**src/rtl/reservoir_plant.sv**
```systemverilog
// Reservoir plant model: integrates valve inflow against the drain demand into a clamped level,
// and reports it through a 3-bit thermometer sensor bus with per-sensor hysteresis.
module reservoir_plant #(
  parameter int LEVEL_W    = 8,
  parameter int MAX_LEVEL  = 200,
  parameter int INIT_LEVEL = 0,
  parameter int TH1        = 50,
  parameter int TH2        = 100,
  parameter int TH3        = 150,
  parameter int HYST       = 4,
  parameter int RATE_FR    = 3,
  parameter int RATE_DFR   = 2
) (
  input  logic               clk,
  input  logic               reset,
  input  logic               run,
  input  logic               fr1,
  input  logic               fr2,
  input  logic               fr3,
  input  logic               dfr,
  input  logic [3:0]         drain,
  input  logic               clr_flags,
  output logic [2:0]         s,
  output logic [LEVEL_W-1:0] level,
  output logic               overflow,
  output logic               dry
);

  localparam int SW = LEVEL_W + 2;

  localparam logic [LEVEL_W-1:0] TH_ON  [3] = '{LEVEL_W'(TH1), LEVEL_W'(TH2), LEVEL_W'(TH3)};
  localparam logic [LEVEL_W-1:0] TH_OFF [3] = '{LEVEL_W'(TH1 - HYST), LEVEL_W'(TH2 - HYST),
                                                LEVEL_W'(TH3 - HYST)};

  typedef enum logic {S_OFF = 1'b0, S_ON = 1'b1} sensor_e;

  sensor_e            sen_q [3];
  sensor_e            sen_d [3];
  logic [LEVEL_W-1:0] level_q, level_d;
  logic               overflow_q, overflow_d;
  logic               dry_q, dry_d;

  logic [1:0]         fr_cnt;
  logic signed [SW-1:0] inflow, net, sum;
  logic               above_max, below_zero;
  logic [LEVEL_W-1:0] next_level;

  // Signed arithmetic two bits wider than the level so no input mix can wrap.
  always_comb begin
    fr_cnt     = {1'b0, fr1} + {1'b0, fr2} + {1'b0, fr3};
    inflow     = $signed(SW'(RATE_FR)) * $signed(SW'(fr_cnt))
               + (dfr ? $signed(SW'(RATE_DFR)) : $signed(SW'(0)));
    net        = inflow - $signed(SW'(drain));
    sum        = $signed(SW'(level_q)) + net;
    above_max  = sum > $signed(SW'(MAX_LEVEL));
    below_zero = sum < $signed(SW'(0));
    if (below_zero)     next_level = '0;
    else if (above_max) next_level = LEVEL_W'(MAX_LEVEL);
    else                next_level = sum[LEVEL_W-1:0];
  end

  // Level, per-sensor hysteresis machines and sticky flags; a set beats a clear on the same edge.
  always_comb begin
    level_d    = level_q;
    overflow_d = overflow_q & ~clr_flags;
    dry_d      = dry_q & ~clr_flags;
    for (int n = 0; n < 3; n++) sen_d[n] = sen_q[n];
    if (run) begin
      level_d = next_level;
      if (above_max)  overflow_d = 1'b1;
      if (below_zero) dry_d      = 1'b1;
      for (int n = 0; n < 3; n++) begin
        case (sen_q[n])
          S_OFF:   if (next_level >= TH_ON[n]) sen_d[n] = S_ON;
          S_ON:    if (next_level <  TH_OFF[n]) sen_d[n] = S_OFF;
          default: sen_d[n] = S_OFF;
        endcase
      end
    end
  end

  always_ff @(posedge clk or posedge reset) begin
    if (reset) begin
      level_q    <= LEVEL_W'(INIT_LEVEL);
      overflow_q <= 1'b0;
      dry_q      <= 1'b0;
      for (int n = 0; n < 3; n++)
        sen_q[n] <= (LEVEL_W'(INIT_LEVEL) >= TH_ON[n]) ? S_ON : S_OFF;
    end else begin
      level_q    <= level_d;
      overflow_q <= overflow_d;
      dry_q      <= dry_d;
      for (int n = 0; n < 3; n++) sen_q[n] <= sen_d[n];
    end
  end

  always_comb begin
    for (int n = 0; n < 3; n++) s[n] = (sen_q[n] == S_ON);
  end

  assign level    = level_q;
  assign overflow = overflow_q;
  assign dry      = dry_q;

endmodule
```
**config.mk**
```make
export PLATFORM = asap7
export DESIGN_NAME = reservoir_plant
export DESIGN_NICKNAME = d
export VERILOG_FILES = /design/src/rtl/reservoir_plant.sv
export SDC_FILE = /design/constraint.sdc
export NUM_CORES = 1
export LEC_CHECK = 0
export ABC_AREA = 1
export BUFFER_PORTS_ARGS = -buffer_cell BUFx2_ASAP7_75t_R
export CORE_AREA = 2 2 8.9 9.1
export CORNER = WC
export CTS_BUF_LIST = BUFx8_ASAP7_75t_R
export DETAILED_ROUTE_END_ITERATION = 12
export DIE_AREA = 0 0 10.9 11.1
export HOLD_SLACK_MARGIN = 10.0
export PLACE_DENSITY = 0.74
export REMOVE_ABC_BUFFERS = 1
export SYNTH_ARGS = -nofsm -noshare
export SYNTH_HDL_FRONTEND = slang
export SYNTH_SLANG_ARGS = --single-unit
```
**constraint.sdc**
```tcl
# times in ps, capacitances in fF
create_clock -name clk -period 1650 [get_ports clk]
set_clock_uncertainty 10 [all_clocks]
set_input_delay 495 -clock clk [delete_from_list [all_inputs] [get_ports clk]]
set_output_delay 495 -clock clk [all_outputs]
set_load 2 [all_outputs]
```
==> results summary, run 1 <==
The area growth from synthesis to layout is 20.9%. The die covers 121 um^2. The register area came out at 4.93 um^2. The number of different library cells in the post-synthesis netlist came out at 29. The buffer cell driving the clock tree root is BUFx8. Hold is met by 74.4 ps. The worst setup path endpoint is s[2]$_DFFE_PP0P_. For this run, design rule violations remaining after detail routing come to 0. The transition time at the pin with the least slew margin is 214 ps. Cells with a size suffix above 1 make up 31.5% of the layout. The critical path data required time came out at 1670 ps. The fraction of M2 tracks used by global routing is 8.19%. For this run, the share of the core covered by cells in the final layout is 53.8%. In this run, CTS created clock tree buffers numbering 3. Setup violations remaining at the end of the flow were counted as 0. The standard cell core area is 45.9 um^2. The post-detailed-route wirelength per cell is 1.45 um. After synthesis, flip-flops and latches occupy 24.1% of the total area. The class of the tightest hold or removal check is reg -> reg.

The longest clock path from root to sink contains 2 buffers. The clock slew seen by the registers of the worst setup and hold paths came out at 19 ps. The endpoint identified for the worst register-to-register timing path is s[2]$_DFFE_PP0P_.

The number of nets in the final layout is 220. The iteration-0 DRC count of the detailed router came out at 26. Setup repair after global routing left no endpoint under its margin. The overall track demand over capacity in global routing came out at 3.94%. After synthesis, the cell types taking the most area are DFFASRHQNx1, XOR2x2, NOR2x1, OAI21x1, FAx1. The maximum net fanout on the critical path is 5.

The total of warnings raised by yosys came out at 1. The routing layer with the top usage in global route is M2. The pin count of the biggest net entering global routing is 17. The post-synthesis register bit count is 13.

Measured along the y axis, the die boundary spans 11.1 um. The remaining max-slew budget at the tightest pin is 33.0%. The mean instance size in the synthesized netlist came out at 0.128 um^2.

The remaining global-route overflow came out at 0. The M4 usage is 1.53%. After layout, the worst path uses 91.0% of the clock period.

Once the clock tree was built, the resizer swapped 0 gates to a different size. The final number of max-transition violations came out at 0. The placement row count came out at 25. The die width is 10.9 um.

In the layout the commonest cells are INVx1, BUFx2, NOR2x1. The library cell used most frequently in the layout, excluding fill and tap cells, is INVx1. The total count of hold-check failures in the final report is 0.

In this run the remaining antenna-violating nets after routing total 0. The slack of the worst reg-to-reg path came out at 979 ps. The via count of the first global-routing pass came to 1404.

Synthesis produced a netlist whose cell count is 160. The most area-hungry cell type in the Yosys netlist is DFFASRHQNx1. The number of inserted diodes is 0. The share of the synthesized area in the top cell type came out at 24.1%. The async set-reset flop share out of synthesis came out at 100%. The worst setup path is launched from a primary input.

The tool flagged a number of max-cap violations equal to 0. The total half-perimeter wirelength after legalization and detailed placement came out at 317 um. Derived from the worst setup path, the maximum achievable clock frequency is 666 MHz. The multi-input combinational cells in the finished layout cover a total of 14.0 um^2. The hold buffer count at CTS came out at 0.

The post-synthesis instance area is 20.4 um^2. The total detailed-routing wirelength is 363 um. Input and output buffers added on the ports amount to 24. The initial cell density of the core came out at 44.5%. The routed layout has 1393 vias. The count of H-tree levels built during CTS came out at 1. The path type of the worst setup path is in -> reg. The wire length of the first global-routing pass came out at 633 um. The congestion estimate from routability-driven global placement came to 0.498.

The insertion delay of the later-clocked pin in the worst-skew pair is 61 ps. After detailed routing, the number of vias per cell comes to 5.57. The clock drives 13 sinks. The sum of negative setup slack came out at 0 ps. The first-pass iteration count of the detailed router came out at 2. The M3 global-route usage came out at 7.89%. The top-level I/O count is 25. The worst reg-to-reg path cell count came out at 12. The number of fillers in the final layout came out at 268.

The flow ran to the end, and the final reports show no timing, DRC or antenna violations. The worst setup path is captured at a register. Tracing the worst setup path back leads to its startpoint at fr2.

The clock period minus final worst setup slack is 1502 ps. The clock tree from TritonCTS is built. At the worst endpoint, the arrival time is 1522 ps. The buffers inserted during post-CTS setup optimization came out at 0. The start of the worst register-to-register path is level[0]$_DFFE_PP0P_. For this run, the leading register cell type out of synthesis is DFFASRHQNx1.
==> kinds of logic (layout without fill, tap and decap cells) <==
logic type,count (synthesis),count (layout),synth area share [%]
xor+xnor,17,17,13.3
simple gates,50,50,25.8
flops,13,13,24.1
buf+inv,31,59,7.28
compound gates,40,40,21.6
other cells,1,13,0.214
fa+ha+maj,8,8,7.64
==> stage by stage <==
stage          cell area (um^2)  setup slack [ps]  std cells
2_1_floorplan              20.8               177        170
3_3_place_gp               24.1              90.1        246
3_5_place_dp               24.1              71.7        246
4_1_cts                    24.7               138        250
5_1_grt                    24.7              79.3        250
6_report                   24.7               148        250
==> area by class of cell <==
cell class                 count  area share [%]
clock buffer                   3            2.13
clock inverter                 1           0.177
inverter                      29            5.31
multi-input combinational    115            56.6
sequential                    13            20.0
tap                           50            5.90
tie                           13            2.30
timing repair buffer          26            7.67
==> worst max-delay path, cell delays in order <==
cell,delay [ps]
BUFx2,28
FAx1,148
FAx1,121
FAx1,109
NOR2x1,46
FAx1,137
FAx1,132
NOR3x1,41
INVx1,23
AOI21x1,21
NAND2x1,17
AOI21x1,47
OAI21x1,59
NAND3x2,49
NOR2x1,25
OAI21x1,21
==> worst min-delay path by stage <==
stage	from	endpoint	slack, ps	cells past startpoint
floorplan	dry$_DFF_PP0_	dry$_DFF_PP0_	69	1
global placement	dry$_DFF_PP0_	dry$_DFF_PP0_	73	1
detailed placement	dry$_DFF_PP0_	dry$_DFF_PP0_	74	1
CTS	dry$_DFF_PP0_	dry$_DFF_PP0_	74	1
global route	dry$_DFF_PP0_	dry$_DFF_PP0_	77	1
finish	dry$_DFF_PP0_	dry$_DFF_PP0_	74	1
==> synthesized netlist by cell type (2+ instances only) <==
cell,number
NAND3x2,2
AO21x1,11
INVx1,27
AND2x2,6
NOR2x1,20
NAND2x1,9
DFFASRHQNx1,13
OAI21x1,15
OAI22x1,2
AOI21x1,9
XNOR2x2,3
FAx1,7
NOR3x1,4
OR3x1,3
XOR2x2,14
OR2x2,2
==> routing by layer <==
layer	wire, um	vias up
M1	-	554
M2	137	761
M3	178	59
M4	28	19
M5	19	0
M6	0	0
M7	0	-
==> state kept, by name, indices dropped and copies added, names as in the netlist <==
register	flops
dry	1
s	3
level	8
overflow	1
Power of run 1 is not shown: default switching activity piles up to over one toggle a cycle in this logic, so the estimate is an artifact.
==> run 2, diff against run 1 <==
- CORE_AREA: 2 2 8.9 9.1 -> 2 2 7.2 11.3
- DIE_AREA: 0 0 10.9 11.1 -> 0 0 9.2 13.3
- PLACE_DENSITY: 0.74 -> 0.75
==> results summary, run 2 (synthesis results as in run 1) <==
Of all nets on the critical path, the largest fanout is 8. The total count of hold-check failures in the final report is 0. The number of cells in the design after placement is 262. The first TritonRoute pass finished after 4 iterations. The remaining max-slew budget at the tightest pin is 33.7%. The via count normalized by instance count is 5.12. The final worst-path cycle share is 91.6%. The total detailed-routing wirelength is 358 um. Leaving out fill and tap cells, the most frequent cells in the layout are INVx1, BUFx2, NOR2x1. The register with the most flip-flops in the layout has 8 of them. The via count of the first global-routing pass is 1423. The placement row count came out at 33. By startpoint and endpoint, the worst setup path is classified as in -> reg.

The die width came out at 9.20 um. The count of non-filler cells in the finished layout is 266. The insertion delay of the later-clocked pin in the worst-skew pair is 61 ps. The overall track demand over capacity in global routing is 3.81%. The cell repeated most along the worst path is FAx1.

The slowest cell on the critical path is FAx1. The top-level I/O count came out at 25. STA puts the critical path data arrival time at 1531 ps. Of the cells placed in the final design, the portion with a size suffix greater than 1 is 31.5%.

The highest clock rate came out at 662 MHz. The placed standard-cell area came out at 24.6 um^2. For this configuration, the core starts out at a cell density of 44.7%. The first global-routing pass estimated 623 um of wire. The residual DRC count is 0.

The sum of negative setup slack came out at 0 ps. In this run the deepest clock path goes through 2 buffers. The number of clock sinks seen by CTS is 13. The routability-driven placement congestion ratio is 0.486. The final number of max-transition violations came out at 0. The area growth from synthesis to layout is 23.2%.

The clock period minus final worst setup slack came out at 1511 ps. The pin count of the biggest net entering global routing came out at 17. The flow ran to the end, and the final reports show no timing, DRC or antenna violations.

Setup violations remaining at the end of the flow were counted as 0. The critical path data required time is 1670 ps. The worst setup path is captured at a register.

Setup repair after global routing left no endpoint under its margin. The summed area of non-filler cells in the final layout came out at 25.2 um^2. The detailed router placed 1361 vias in this run. The hold buffer count at CTS is 0. The standard cell core area came out at 45.7 um^2. Among cell families on the critical path, the largest total delay comes from adder cells. The number of inserted diodes is 0. The die is 13.3 um tall. The buffer cell driving the clock tree root is BUFx8. The tool flagged a number of max-cap violations equal to 0. The transition time at the pin with the least slew margin came out at 212 ps.

On the worst path, the slowest cell contributes a delay of 148 ps. Once the clock tree was built, the setup fixing pass inserted 0 buffers. The path class of the tightest hold or removal check is reg -> reg. TritonCTS built the clock tree. The die area is 122 um^2. The number of port buffers is 24. The post-cts resize count is 0.

The post-detailed-route wirelength per cell came out at 1.35 um. The count of H-tree levels built during CTS is 1. The number of nets in the final layout is 220.

The iteration-0 DRC count of the detailed router is 13. The kind of start point of the critical path is a primary input. Summed over all layers, the global routing overflow is 0.

The clock slew seen by the registers of the worst setup and hold paths is 18 ps. The final antenna-violating net count is 0. The total half-perimeter wirelength after legalization and detailed placement is 332 um.

The total CTS buffers is 3. The library cell used most frequently in the layout, excluding fill and tap cells, is INVx1. The critical path goes through BUFx2 > FAx1 > FAx1 > FAx1 > NOR2x1 > FAx1 > OAI21x1 > XOR2x2 > NOR2x1 > AOI21x1 > NAND3x2 > NAND2x2 > AOI21x1 > OAI21x1 > NAND3x2 > NOR2x1 > OAI21x1.

Together, buffers and inverters on the worst path number 1.
==> run 2: cell counts in the layout (fill, tap and decap cells not counted) <==
No cell type changed its count.
==> run 2: path summary, 6_finish.rpt <==
path,start,endpoint,slack [ps],cells past startpoint
max in group asynchronous,reset,level[7]$_DFFE_PP0P_,1132,2
worst max register to register,level[0]$_DFFE_PP0P_,s[2]$_DFFE_PP0P_,968,12
worst min register to register,overflow$_DFF_PP0_,overflow$_DFF_PP0_,73,1
min in group asynchronous,reset,dry$_DFF_PP0_,466,2
worst max-delay path,fr2,s[2]$_DFFE_PP0P_,139,17
worst min-delay path,overflow$_DFF_PP0_,overflow$_DFF_PP0_,73,1
==> run 2: layer usage <==
layer | routed length (um) | up-vias | track usage, %
M1 | - | 554 | -
M2 | 105 | 750 | 6.28
M3 | 219 | 38 | 9.40
M4 | 12 | 19 | 0.454
M5 | 20 | 0 | 2.01
M6 | 0 | 0 | 0
M7 | 0 | - | 0
==> run 2: layout make-up <==
type                            count  area [um^2]
Tie cell                           13        0.569
Clock inverter                      1       0.0437
Fill cell                         274         20.5
Timing Repair Buffer               26         1.90
Clock buffer                        3        0.525
Sequential cell                    13         4.93
Inverter                           29         1.31
Multi-Input combinational cell    115         14.0
Tap cell                           66         1.92
==> run 2: per-stage QoR <==
stage	setup WS, ps	util, %	hold slack [ps]
after global placement	74.2	53.8	72.6
after floorplan	177	-	68.8
after CTS	132	55.1	73.7
final	139	55.1	72.7
after detailed placement	64.4	53.8	73.5
after global routing	81.8	55.1	78.6
==> run 2: worst reg2reg max path: stages (launching register included) <==
cell and delay [ps]:
DFFASRHQNx1 101, NOR2x1 34, FAx1 68, FAx1 128, NOR3x1 42, INVx1 24
AOI21x1 21, NAND2x1 17, AOI21x1 49, OAI21x1 61, NAND3x2 50, NOR2x1 26
OAI21x1 21
Power of run 2 is left out for the same reason.
==> run 3, diff against run 2 <==
- CORE_AREA: 2 2 7.2 11.3 -> 2 2 7.9 12.5
- DIE_AREA: 0 0 9.2 13.3 -> 0 0 9.9 14.5
- PLACE_DENSITY: 0.75 -> 0.63
==> results summary, run 3 (synthesis results as in run 1) <==
The run finished with clean final reports. The clock slew seen by the registers of the worst setup and hold paths came out at 18 ps. The number of port buffers is 24.

The number of inserted diodes came out at 0. The residual DRC count came out at 0. The class of the tightest hold or removal check is reg -> reg. The count of H-tree levels built during CTS came out at 1. The final number of max-transition violations is 0. The kind of start point of the critical path is a primary input. The transition time at the pin with the least slew margin came out at 213 ps. The pin count of the biggest net entering global routing came out at 17. The total count of hold-check failures in the final report came to 0. The total CTS buffers came out at 3. The start point of the critical path is fr2. The number of buffers between clock root and the deepest sink is 2. The element type at the critical path end is a register.

The tree is rooted in a BUFx8. The hold buffer count at CTS is 0. The final antenna-violating net count is 0.

The critical path goes through BUFx2 > FAx1 > FAx1 > FAx1 > NOR2x1 > FAx1 > FAx1 > NOR3x1 > INVx1 > AOI21x1 > NAND2x1 > AOI21x1 > OAI21x1 > NAND3x2 > NOR2x1 > OAI21x1. The die covers 144 um^2. The initial cell density of the core is 34.1%. The clock tree from TritonCTS is built.

The overall track demand over capacity in global routing came out at 3.44%. The via count normalized by instance count is 4.92. The largest stage delay on the critical path is 145 ps.

The standard cell core area came out at 59.8 um^2. The number of setup violations in the final report is 0. The routability-driven placement congestion ratio came out at 0.482. The critical path in this run is classified as in -> reg. Counting every sink on the clock net gives 13. The library cells used most frequently in the layout, excluding fill and tap cells, are INVx1, BUFx2, NOR2x1. The die is 14.5 um tall.

For the worst-skew pair, the clock arrives at the later sink with an insertion delay of 61 ps. The first detailed-routing pass ran for 2 iterations. The cell repeated most along the worst path is FAx1. The top-level I/O count is 25. The slowest stage of the critical path is the FAx1 cell. The worst register-to-register path begins at level[0]$_DFFE_PP0P_. The number of max-cap violations is 0. The area growth from synthesis to layout came out at 24.3%. At the worst endpoint, the arrival time is 1544 ps. The fraction of final layout cells sized beyond drive strength 1 came out at 31.2%.

The iteration-0 DRC count of the detailed router came out at 13. At the end of the flow, the number of nets in the layout was 219. The total half-perimeter wirelength after legalization and detailed placement is 346 um.

Subtracting the final worst setup slack from the clock period gives 1523 ps. The buffers inserted during post-CTS setup optimization came out at 0. Setup repair after global routing left no endpoint under its margin. Detailed routing inserted a total of 1353 vias. The worst reg-to-reg path cell count came out at 12. The number of flip-flops under the largest register name is 8. The highest clock rate came out at 656 MHz.

The capture instance of the worst register-to-register path is s[2]$_DFFE_PP0P_. The slack of the worst reg-to-reg path is 944 ps. The leading cell type in the layout, fill and taps excluded is INVx1. Data on the critical path is required at its endpoint by 1670 ps. Dividing the final minimum period by the clock period gives 92.3%. Once the clock tree was built, the resizer swapped 0 gates to a different size. Summed over all failing endpoints, the final setup total negative slack is 0 ps. The total detailed-routing wirelength is 378 um. The placement row count is 38. Along the worst path, the maximum fanout reaches 5. Summed over all layers, the global routing overflow is 0. After detailed routing, the average wire length per cell comes to 1.37 um. The via count of the first global-routing pass is 1357.

The first global-routing pass estimated 628 um of wire. The die width is 9.90 um. In this run the worst setup path terminates at s[2]$_DFFE_PP0P_. Measured against its own limit, the worst slew margin works out to 33.4%.
run 3: cell types whose count changed in the layout (fill, tap and decap cells not counted):
cell   before  now
BUFx2      26   25
run 3: how the worst min path moves through the flow:
stage / start / to / depth (start not counted)
finish: dry$_DFF_PP0_ / dry$_DFF_PP0_ / 1
global route: overflow$_DFF_PP0_ / overflow$_DFF_PP0_ / 1
CTS: dry$_DFF_PP0_ / dry$_DFF_PP0_ / 1
detailed placement: dry$_DFF_PP0_ / dry$_DFF_PP0_ / 1
global placement: overflow$_DFF_PP0_ / overflow$_DFF_PP0_ / 1
floorplan: dry$_DFF_PP0_ / dry$_DFF_PP0_ / 1
run 3: critical path: cells and delay by family:
| family | cells | cell delay, ps |
|---|---|---|
| and+or+nand+nor | 5 | 189 |
| AOI/OAI and AO/OA | 4 | 151 |
| adders and majority gates | 5 | 653 |
| buffers and inverters | 2 | 52 |
run 3: metrics by stage:
stage / hold slack, ps / util [%] / cell area [um^2] / worst slack (ps) / instances
2_1_floorplan: 68.8 / - / 20.8 / 177 / 170
3_3_place_gp: 73.2 / 41.5 / 24.8 / 64.6 / 271
3_5_place_dp: 73.3 / 41.5 / 24.8 / 48.8 / 271
4_1_cts: 73.5 / 42.4 / 25.4 / 117 / 275
5_1_grt: 74.7 / 42.4 / 25.4 / 60.1 / 275
6_report: 72.9 / 42.4 / 25.4 / 127 / 275
run 3: layer usage:
metal | track usage, % | wire length [um] | vias up
M7 | 0 | 0 | -
M6 | 0 | 0 | 0
M5 | 2.29 | 27 | 0
M4 | 0.393 | 13 | 20
M3 | 8.42 | 228 | 42
M2 | 5.39 | 109 | 739
M1 | - | - | 552
run 3: layout make-up:
type / count / area [um^2]
clock buffer: 3 / 0.525
clock inverter: 1 / 0.0437
fill: 337 / 34.5
inverter: 29 / 1.31
multi-input combinational: 115 / 14.0
sequential: 13 / 4.93
tap: 76 / 2.22
tie: 13 / 0.569
timing repair buffer: 25 / 1.82
Power of run 3 is left out for the same reason.
